<file path="src/rtl/fifo_flags_behav.sv">
// Single-clock synchronous FIFO with full-depth capacity, optional first-word-fall-through
// output stage, occupancy count, programmable almost flags and sticky error flags.
module fifo_flags_behav #(
  parameter int B     = 16,
  parameter int N     = 16,
  parameter bit FWFT  = 1'b0,
  parameter int AF_TH = N - 2,
  parameter int AE_TH = 2
) (
  input  logic                 clk,
  input  logic                 rst,
  input  logic                 wr_en,
  input  logic [B-1:0]         din,
  input  logic                 rd_en,
  output logic [B-1:0]         dout,
  output logic                 valid,
  output logic                 full,
  output logic                 empty,
  output logic                 almost_full,
  output logic                 almost_empty,
  output logic [$clog2(N):0]   count,
  input  logic                 err_clr,
  output logic                 overflow,
  output logic                 underflow
);

  localparam int AW = $clog2(N);
  localparam int CW = AW + 1;
  localparam logic [CW-1:0] N_C  = CW'(N);
  localparam logic [CW-1:0] AF_C = CW'(AF_TH);
  localparam logic [CW-1:0] AE_C = CW'(AE_TH);

  logic [B-1:0]  mem [N];

  logic [CW-1:0] wptr_q, wptr_d;
  logic [CW-1:0] rptr_q, rptr_d;
  logic [CW-1:0] count_q, count_d;
  logic [CW-1:0] mem_cnt;
  logic [B-1:0]  dout_q, dout_d;
  logic          valid_q, valid_d;
  logic          ovf_q, ovf_d;
  logic          unf_q, unf_d;
  logic          full_int, empty_int;
  logic          wr_acc, rd_acc, load;

  always_comb begin
    mem_cnt   = wptr_q - rptr_q;
    full_int  = (count_q == N_C);
    empty_int = FWFT ? !valid_q : (count_q == '0);
    wr_acc    = wr_en && !full_int;
    rd_acc    = 1'b0;
    load      = 1'b0;
    if (FWFT) begin
      // refill the head register whenever it is vacant or being popped
      rd_acc = rd_en && valid_q;
      load   = (!valid_q || rd_acc) && (mem_cnt != '0);
    end else begin
      rd_acc = rd_en && !empty_int;
      load   = rd_acc;
    end

    wptr_d  = wptr_q + CW'(wr_acc);
    rptr_d  = rptr_q + CW'(load);
    count_d = count_q + CW'(wr_acc) - CW'(rd_acc);
    dout_d  = load ? mem[rptr_q[AW-1:0]] : dout_q;

    if (FWFT) valid_d = load || (valid_q && !rd_acc);
    else      valid_d = rd_acc;

    // a fresh error event wins over a coincident clear
    ovf_d = (ovf_q && !err_clr) || (wr_en && full_int);
    unf_d = (unf_q && !err_clr) || (rd_en && empty_int);
  end

  always_ff @(posedge clk) begin
    if (wr_acc && !rst) mem[wptr_q[AW-1:0]] <= din;
  end

  always_ff @(posedge clk or posedge rst) begin
    if (rst) begin
      wptr_q  <= '0;
      rptr_q  <= '0;
      count_q <= '0;
      dout_q  <= '0;
      valid_q <= 1'b0;
      ovf_q   <= 1'b0;
      unf_q   <= 1'b0;
    end else begin
      wptr_q  <= wptr_d;
      rptr_q  <= rptr_d;
      count_q <= count_d;
      dout_q  <= dout_d;
      valid_q <= valid_d;
      ovf_q   <= ovf_d;
      unf_q   <= unf_d;
    end
  end

  assign dout         = dout_q;
  assign valid        = valid_q;
  assign full         = full_int;
  assign empty        = empty_int;
  assign almost_full  = (count_q >= AF_C);
  assign almost_empty = (count_q <= AE_C);
  assign count        = count_q;
  assign overflow     = ovf_q;
  assign underflow    = unf_q;

endmodule

</file>
<file path="config.mk">
export PLATFORM = asap7
export DESIGN_NAME = fifo_flags_behav
export DESIGN_NICKNAME = d
export VERILOG_FILES = /design/src/rtl/fifo_flags_behav.sv
export SDC_FILE = /design/constraint.sdc
export NUM_CORES = 1
export LEC_CHECK = 0
export BUFFER_PORTS_ARGS = -buffer_cell BUFx4_ASAP7_75t_R
export CORE_ASPECT_RATIO = 2
export CORE_MARGIN = 0.75
export CORE_UTILIZATION = 30
export CORNER = BC
export CTS_CLUSTER_DIAMETER = 5
export CTS_CLUSTER_SIZE = 20
export DETAILED_ROUTE_END_ITERATION = 8
export GPL_ROUTABILITY_DRIVEN = 1
export GPL_TIMING_DRIVEN = 0
export PLACE_DENSITY = 0.53
export SKIP_CTS_REPAIR_TIMING = 1
export SLEW_MARGIN = 10
export SYNTH_ARGS = -nofsm -noshare
export SYNTH_HDL_FRONTEND = slang
export SYNTH_SLANG_ARGS = --single-unit
</file>
<file path="constraint.sdc">
# times in ps, capacitances in fF
create_clock -name clk -period 260 [get_ports clk]
set_input_delay 39 -clock clk [delete_from_list [all_inputs] [get_ports clk]]
set_output_delay 39 -clock clk [all_outputs]
set_load 2 [all_outputs]
</file>
Yosys cells after proc, flatten, opt, wreduce, memory -nomap -nowiden
Memories as Yosys holds them, arrays and structs flattened. A register that Yosys moved wholly into a read port is not among the register bits.
Cells that the tools add are included.

word-level totals
  memories kept = 1
  bits of input ports = 21
  output and inout port bits = 28
  bits in writable memories = 256
  flip-flop bits (word level) = 18

memories
  memory  words  width  rd ports  clocked after memory_dff  wr ports  line  RTL
  mem     16     16     1         1                         1         33    logic [B-1:0] mem [N];

cells by class
  reduce and logical (&&, ||, !) cells = 14
  add/subtract/negate cells = 4
  equality and inequality tests = 1
  $lt $le $gt $ge = 2
  mux-type cells = 2

operators by type and width
  cell                                                                number
  adder 5 x 1 -> 5 bit                                                3
  logical AND 1 bit                                                   7
  equality test 5 bit (second input constant)                         1
  greater-or-equal comparator 5 x 4 -> 1 bit (second input constant)  1
  less-or-equal comparator 5 x 2 -> 1 bit (second input constant)     1
  zero test 5 bit                                                     1
  subtractor 5 x 1 -> 5 bit                                           1
  zero test 1 bit                                                     4
  logical OR 1 bit                                                    2
  2-to-1 mux 1 bit                                                    2

Logic depth before layout (Yosys ltp)
Gate-level depths: netlist (run 1).

  depth in word-level cells = 6
  gate-level depth with buffers = 11
  gate-level depth less buffers = 9

Worst setup path before layout (run 1)
No wires, ideal clock.

  path type = register to register
  from = register count_q[1] (netlist: count[1])
  to = register count_q[4] (netlist: count[4])
  arrival = 280.9 ps
  path slack = -35.6 ps
  cell stages (with the launch flop) = 12
  data required time = 245.3 ps
  setup time = 14.7 ps
  path through = DFFASRHQNx1 -> AND4x1 -> BUFx6f -> AOI21x1 -> BUFx3 -> XNOR2x2 -> AND2x2 -> FAx1 -> AND4x1 -> INVx1 -> OA21x2 -> XNOR2x2

on the way
  longest elaborated chain between the ends = 5
  elaborated cells between the ends (all ways) = 8
  classes of those cells = add/sub (2); eq/ne (1); reduce/logical (5)

RTL lines
  element                      line  RTL
  start, declared              37    logic [CW-1:0] count_q, count_d;
  start signal, assigned       91    count_q <= count_d;
  equality test 5 bit          48    full_int = (count_q == N_C);
  zero test 1 bit              50    wr_acc = wr_en && !full_int;
  logical AND 1 bit            50
  adder 5 x 1 -> 5 bit         64    count_d = count_q + CW'(wr_acc) - CW'(rd_acc);
  subtractor 5 x 1 -> 5 bit *  64
  via count_d[4]               37

Mark *: on every way through the listed nets, which the timed path passes. The rest lies on a longest branch.

Final worst setup path (run 1)
Ends and elaborated chain as after synthesis.

==> results of run 1 <==
-- cell usage after synthesis (all sizes together) --
cell type	number
DFFHQN	256
AOI221	50
XOR2	1
AND4	98
BUF	152
OA211	14
AND3	164
OR3	5
AO222	16
OAI21	1
OR2	16
OR4	2
NOR2	4
FA	1
OA31	1
XNOR2	11
OA21	2
NAND2	12
DFFASRHQN	32
AOI21	1
TIEHI	1
AOI211	17
AND2	127
AO21	373
AO32	2
INV	294
NAND3	6
OR5	1
-- per-stage QoR --
stage / hold WS, ps / cells / utilization / power [mW] / TNS (ps)
2_1_floorplan: 43.7 / 1691 / - / 6.89 / -49.9
3_3_place_gp: 44.7 / 2011 / 0.324 / 7.74 / -3233
3_5_place_dp: 44.5 / 2011 / 0.324 / 7.77 / -3515
4_1_cts: -16.5 / 2055 / 0.340 / 9.43 / -1024
5_1_grt: 4.14 / 2093 / 0.346 / 9.75 / -58.9
6_report: 3.21 / 2093 / 0.346 / 9.49 / -38.9
-- area by class of cell --
cell class	instances	area share
tap	272	0.0339
timing repair buffer	86	0.0342
inverter	294	0.0552
clock buffer	29	0.0337
buffer	152	0.0517
multi-input combinational	925	0.400
sequential	288	0.371
clock inverter	15	0.0138
tie	32	0.00599
-- where the power goes --
group          internal, mW  switching (mW)
Combinational          2.06            2.32
Clock                 0.907           0.789
Sequential             3.01           0.417
Total                  5.97            3.52
-- routing by layer --
| metal | part of all wire | GRT usage | routed length [um] | up-vias |
|---|---|---|---|---|
| M7 | 0 | 0 | 0 | - |
| M6 | 0 | 0 | 0 | 0 |
| M5 | 0.039 | 0.0309 | 246 | 0 |
| M4 | 0.044 | 0.0108 | 281 | 103 |
| M3 | 0.60 | 0.255 | 3850 | 650 |
| M2 | 0.31 | 0.166 | 2000 | 8603 |
| M1 | - | - | - | 5839 |
-- sequential cells by signal, indices dropped and copies added (netlist names) --
| register | flops |
|---|---|
| dout | 16 |
| valid | 1 |
| rptr_q | 4 |
| wptr_q | 4 |
| count | 5 |
| underflow | 1 |
| mem | 256 |
| overflow | 1 |
-- worst register-to-register path, stage by stage, from the launching register on --
cell         delay [ps]
DFFASRHQNx1          56
AND4x1               30
BUFx6f               16
AO21x2               19
BUFx6f               14
XNOR2x2              27
AND2x4               15
FAx1                 24
AND4x1               25
INVx1                 6
OA21x2               12
XNOR2x2              20
-- cells by family after synthesis --
logic type               Yosys count
AO/OA/AOI/OAI                    477
XOR/XNOR                          12
adder cells (fa/ha/maj)            1
buffers and inverters            446
flip-flops                       288
other                              1
AND/OR/NAND/NOR                  435
-- path summary, 6_finish.rpt --
path / slack [ps] / cells after the start / endpoint / from
max in group asynchronous: 209 / 3 / dout[8]$_DFFE_PP0P_ / rst
worst max register to register: -20 / 11 / count[4]$_DFF_PP0_ / count[1]$_DFF_PP0_
worst min register to register: 45 / 2 / mem[12][3]$_DFFE_PP_ / mem[12][3]$_DFFE_PP_
worst min-delay path: 3 / 3 / count[4]$_DFF_PP0_ / rst
min in group clk: 10 / 4 / mem[9][6]$_DFFE_PP_ / din[6]
worst max-delay path: -20 / 11 / count[4]$_DFF_PP0_ / count[1]$_DFF_PP0_
==> flow_metrics.tcl, run 1 <==
set metrics [dict create \
    viasPerCell 7.26 \
    drt_first_pass_iters 3 \
    synth_comb_area_leader "compound AO/OA/AOI/OAI gates" \
    grt_start_max_net_pins 36 \
    antenna_violating_nets_post_route 0 \
    design_area_um2 234 \
    cp-start-kind "flop" \
    rsz0062_at_grt "true" \
    cts-buffers-inserted 24 \
    required_ps 316 \
    clk_path_buf_depth 3 \
    hold_violations 0 \
    setup_viol 2 \
    wl_per_cell_um 3.05 \
    slew_violations 0 \
    netlist.area_leader.share 0.365 \
    portBuffers 48 \
    clock_latency_ps 73 \
    pwr_density_cell_mw_per_mm2 40600 \
    synth_area_leaders "DFFHQNx1 36%, AO21x1 16%, AND3x1 7.0%" \
    yosys.area_share.simple 0.196 \
    leakagePower_nw 134 \
    place_ws_ps -64.4 \
    synth_compound_area_frac 0.250 \
    synthCells 1660 \
    start_util 0.303 \
    placed_area_um2 219 \
    fin_crit_sh 1.08 \
    synthDistinctLibCells 33 \
    crit_arrival_ps 337 \
    status "finished with violations" \
    grt_use_total 0.0977 \
    synth_fa_ha_area_frac 0.000997 \
    multi_input_area_um2 93.5 \
    cp_num_buf_inv 3 \
    synthXorXnorAreaFrac 0.00940 \
    clkTransAtPathRegs_ps 12 \
    slowest_delay_ps 56 \
    nNetsFinal 1825 \
    critPathSlowestCell "DFFASRHQNx1" \
    end_kind "flop" \
    max_freq_mhz 3570 \
    die_w_um 20.0 \
    critPathKind "flop to flop" \
    gp_congestion 0.604 \
    cp_cell_sequence "AND4x1 -> BUFx6f -> AO21x2 -> BUFx6f -> XNOR2x2 -> AND2x4 -> FAx1 -> AND4x1 -> INVx1 -> OA21x2 -> XNOR2x2" \
    regArea_um2 86.8 \
    rows 136 \
    layout_common_cells "372 x AO21x1, 292 x INVx1, 256 x DFFHQNx1" \
    setup_ws_ps -20.3 \
    grt_pass1_wl_um 8930 \
    core_um2 676 \
    cts_sinks 288 \
    dp_hpwl_um 5000 \
    grt_pass1_vias 13900 \
    cts_tree "done" \
    path_max_fanout 9 \
    min_period_ps 280 \
    fill_cells 3238 \
    synth.avg_cell_area_um2 0.123 \
    die-area_um2 768 \
    maxCapViolations 0 \
    num_vias 15200 \
    netlist_area_um2 205 \
    hold_path.class "input port to asynchronous set/reset pin" \
    ys_seq_area_frac 0.424 \
    yosys.area.top_type "DFFHQNx1" \
    peakVddDrop_mv 11.7 \
    drtIter0Drc 242 \
    ys_warn_count 1 \
    drc 0 \
    root_buffer "BUFx8" \
    ys_ff_latch 288 \
    wl_um 6380 \
    maxSlewHeadroom 0.523 \
    violations "negative setup slack" \
    worst_slew_pin_slew_ps 153 \
    die_h_um 38.4 \
    antennaDiodeCount 0 \
    crit_family "simple AND/OR/NAND/NOR gates" \
    h-tree-depth 1 \
    final_common_cell "AO21x1" \
    pin_count 49 \
    grt-ovfl-total 0 \
    synthToLayoutAreaGrowth_pct 14.1 \
    finalClockSkew_ps 7.54 \
    drive_above_1_share 0.261 \
]
Power figures use the tool's default switching activity.
==> run 2: changes to the inputs <==
--- a/config.mk
+++ b/config.mk
@@ -8,14 +8,14 @@
 export BUFFER_PORTS_ARGS = -buffer_cell BUFx4_ASAP7_75t_R
 export CORE_ASPECT_RATIO = 2
 export CORE_MARGIN = 0.75
-export CORE_UTILIZATION = 30
+export CORE_UTILIZATION = 56
 export CORNER = BC
 export CTS_CLUSTER_DIAMETER = 5
 export CTS_CLUSTER_SIZE = 20
 export DETAILED_ROUTE_END_ITERATION = 8
 export GPL_ROUTABILITY_DRIVEN = 1
 export GPL_TIMING_DRIVEN = 0
-export PLACE_DENSITY = 0.53
+export PLACE_DENSITY = 0.83
 export SKIP_CTS_REPAIR_TIMING = 1
 export SLEW_MARGIN = 10
 export SYNTH_ARGS = -nofsm -noshare
==> run 2 against run 1 <==
  * The run still ends with negative setup slack unresolved
  * Global-route usage increased by 5.0 points
  * Clock skew decreased by 1.2 ps
  * Via count increased by 0.41%
==> flow_metrics.tcl, run 2 (synthesized netlist as in run 1, its figures left out) <==
set metrics [dict create \
    antennaDiodeCount 0 \
    h-tree-depth 1 \
    worst_slew_pin_slew_ps 132 \
    portBuffers 48 \
    peakVddDrop_mv 10.7 \
    cts_sinks 288 \
    cp_cell_sequence "AND4x1 -> BUFx6f -> AO21x2 -> BUFx6f -> XNOR2x2 -> AND2x4 -> FAx1 -> AND4x1 -> INVx1 -> OA21x2 -> XNOR2x2" \
    grt-ovfl-total 0 \
    rows 99 \
    fin_cells 1997 \
    synthToLayoutAreaGrowth_pct 10.7 \
    slew_violations 0 \
    root_buffer "BUFx8" \
    viasPerCell 7.64 \
    fin_crit_sh 1.05 \
    grt_pass1_wl_um 7810 \
    core_um2 361 \
    hold_path.class "input port to flop" \
    critPathSlowestCell "DFFASRHQNx1" \
    largest_reg_flops 256 \
    path_depth 11 \
    setup_ws_ps -12.3 \
    end_kind "flop" \
    max_freq_mhz 3670 \
    drt_first_pass_iters 4 \
    wl_um 5400 \
    power_mw 9.07 \
    num_vias 15300 \
    drc 0 \
    maxCapViolations 0 \
    die-area_um2 429 \
    grt_use_total 0.148 \
    numPlacedInstances 1937 \
    clock_latency_ps 68 \
    crit_arrival_ps 324 \
    required_ps 312 \
    die_h_um 28.5 \
    reg2reg_depth 11 \
    cts-buffers-inserted 19 \
    nNetsFinal 1813 \
    dp_hpwl_um 4130 \
    fin_setup_tns_ps -22.9 \
    grt_pass1_vias 13900 \
    crit_family "simple AND/OR/NAND/NOR gates" \
    maxSlewHeadroom 0.588 \
    setup_viol 2 \
    clkTransAtPathRegs_ps 16 \
    hold_depth 3 \
    leakagePower_nw 131 \
    path_max_fanout 7 \
    pwr_density_cell_mw_per_mm2 40000 \
    grt_start_max_net_pins 36 \
    pin_count 49 \
    layout_common_cells "372 x AO21x1, 292 x INVx1, 256 x DFFHQNx1" \
    wl_per_cell_um 2.70 \
    slowest_delay_ps 52 \
    rsz0062_at_grt "true" \
    cts_tree "done" \
    min_period_ps 272 \
    final_common_cell "AO21x1" \
    hold_violations 0 \
    die_w_um 15.0 \
    start_util 0.567 \
    drive_above_1_share 0.252 \
    antenna_violating_nets_post_route 0 \
    cp-start-kind "flop" \
    finalClockSkew_ps 6.34 \
    clk_path_buf_depth 3 \
    gp_congestion 0.653 \
    status "finished with violations" \
    violations "negative setup slack" \
    critPathKind "flop to flop" \
    drtIter0Drc 229 \
    cp_num_buf_inv 3 \
]
==> run 2: cell types whose count changed in the layout (fill, tap and decap cells not counted), sizes merged <==
cell     change
INV          -4
BUF         -12
CKINVDC      -6
==> run 2: tightest hold or removal path, stage by stage <==
cell	delay, ps
BUFx4	20
AND4x1	13
AO21x1	12
==> run 2: final cells by class <==
type                       instances  area, um2
fill                            1833        134
clock buffer                      24       6.34
inverter                         294       12.9
timing repair buffer              79       7.60
buffer                           152       11.8
multi-input combinational        925       93.5
clock inverter                     5      0.642
tie                               32       1.40
sequential                       288       86.8
tap                              198       5.77
==> run 2: final timing paths <==
kind	slack, ps	startpoint	endpoint
hold reg to reg	45	mem[10][12]$_DFFE_PP_	mem[10][12]$_DFFE_PP_
hold / removal	4	din[7]	mem[6][7]$_DFFE_PP_
setup / recovery	-12	count[0]$_DFF_PP0_	count[4]$_DFF_PP0_
setup reg to reg	-12	count[0]$_DFF_PP0_	count[4]$_DFF_PP0_
max in group asynchronous	211	rst	dout[14]$_DFFE_PP0P_
min in group asynchronous	14	rst	count[0]$_DFF_PP0_
==> run 2: stage by stage <==
| stage | area, um2 | utilization | setup slack, ps | hold slack, ps |
|---|---|---|---|---|
| floorplan | 206 | - | -30.3 | 43.7 |
| global route | 227 | 0.628 | -20.0 | 3.08 |
| detailed placement | 217 | 0.601 | -59.3 | 44.6 |
| CTS | 224 | 0.620 | -62.4 | -8.79 |
| finish | 227 | 0.628 | -12.3 | 4.21 |
| global placement | 217 | 0.601 | -56.2 | 44.8 |
==> run 2: power breakdown <==
group	switching, mW	total [mW]	internal (mW)	leakage (nW)
Sequential	0.420	3.43	3.01	44.7
Combinational	2.24	4.33	2.08	79.5
Clock	0.623	1.32	0.692	6.58
==> run 2: per-layer routing <==
metal / wire, um / vias to the layer above / track usage
M1: - / 5805 / -
M2: 1470 / 8124 / 0.262
M3: 3020 / 1161 / 0.354
M4: 532 / 168 / 0.0234
M5: 377 / 0 / 0.0726
M6: 0 / 0 / 0
M7: 0 / - / 0
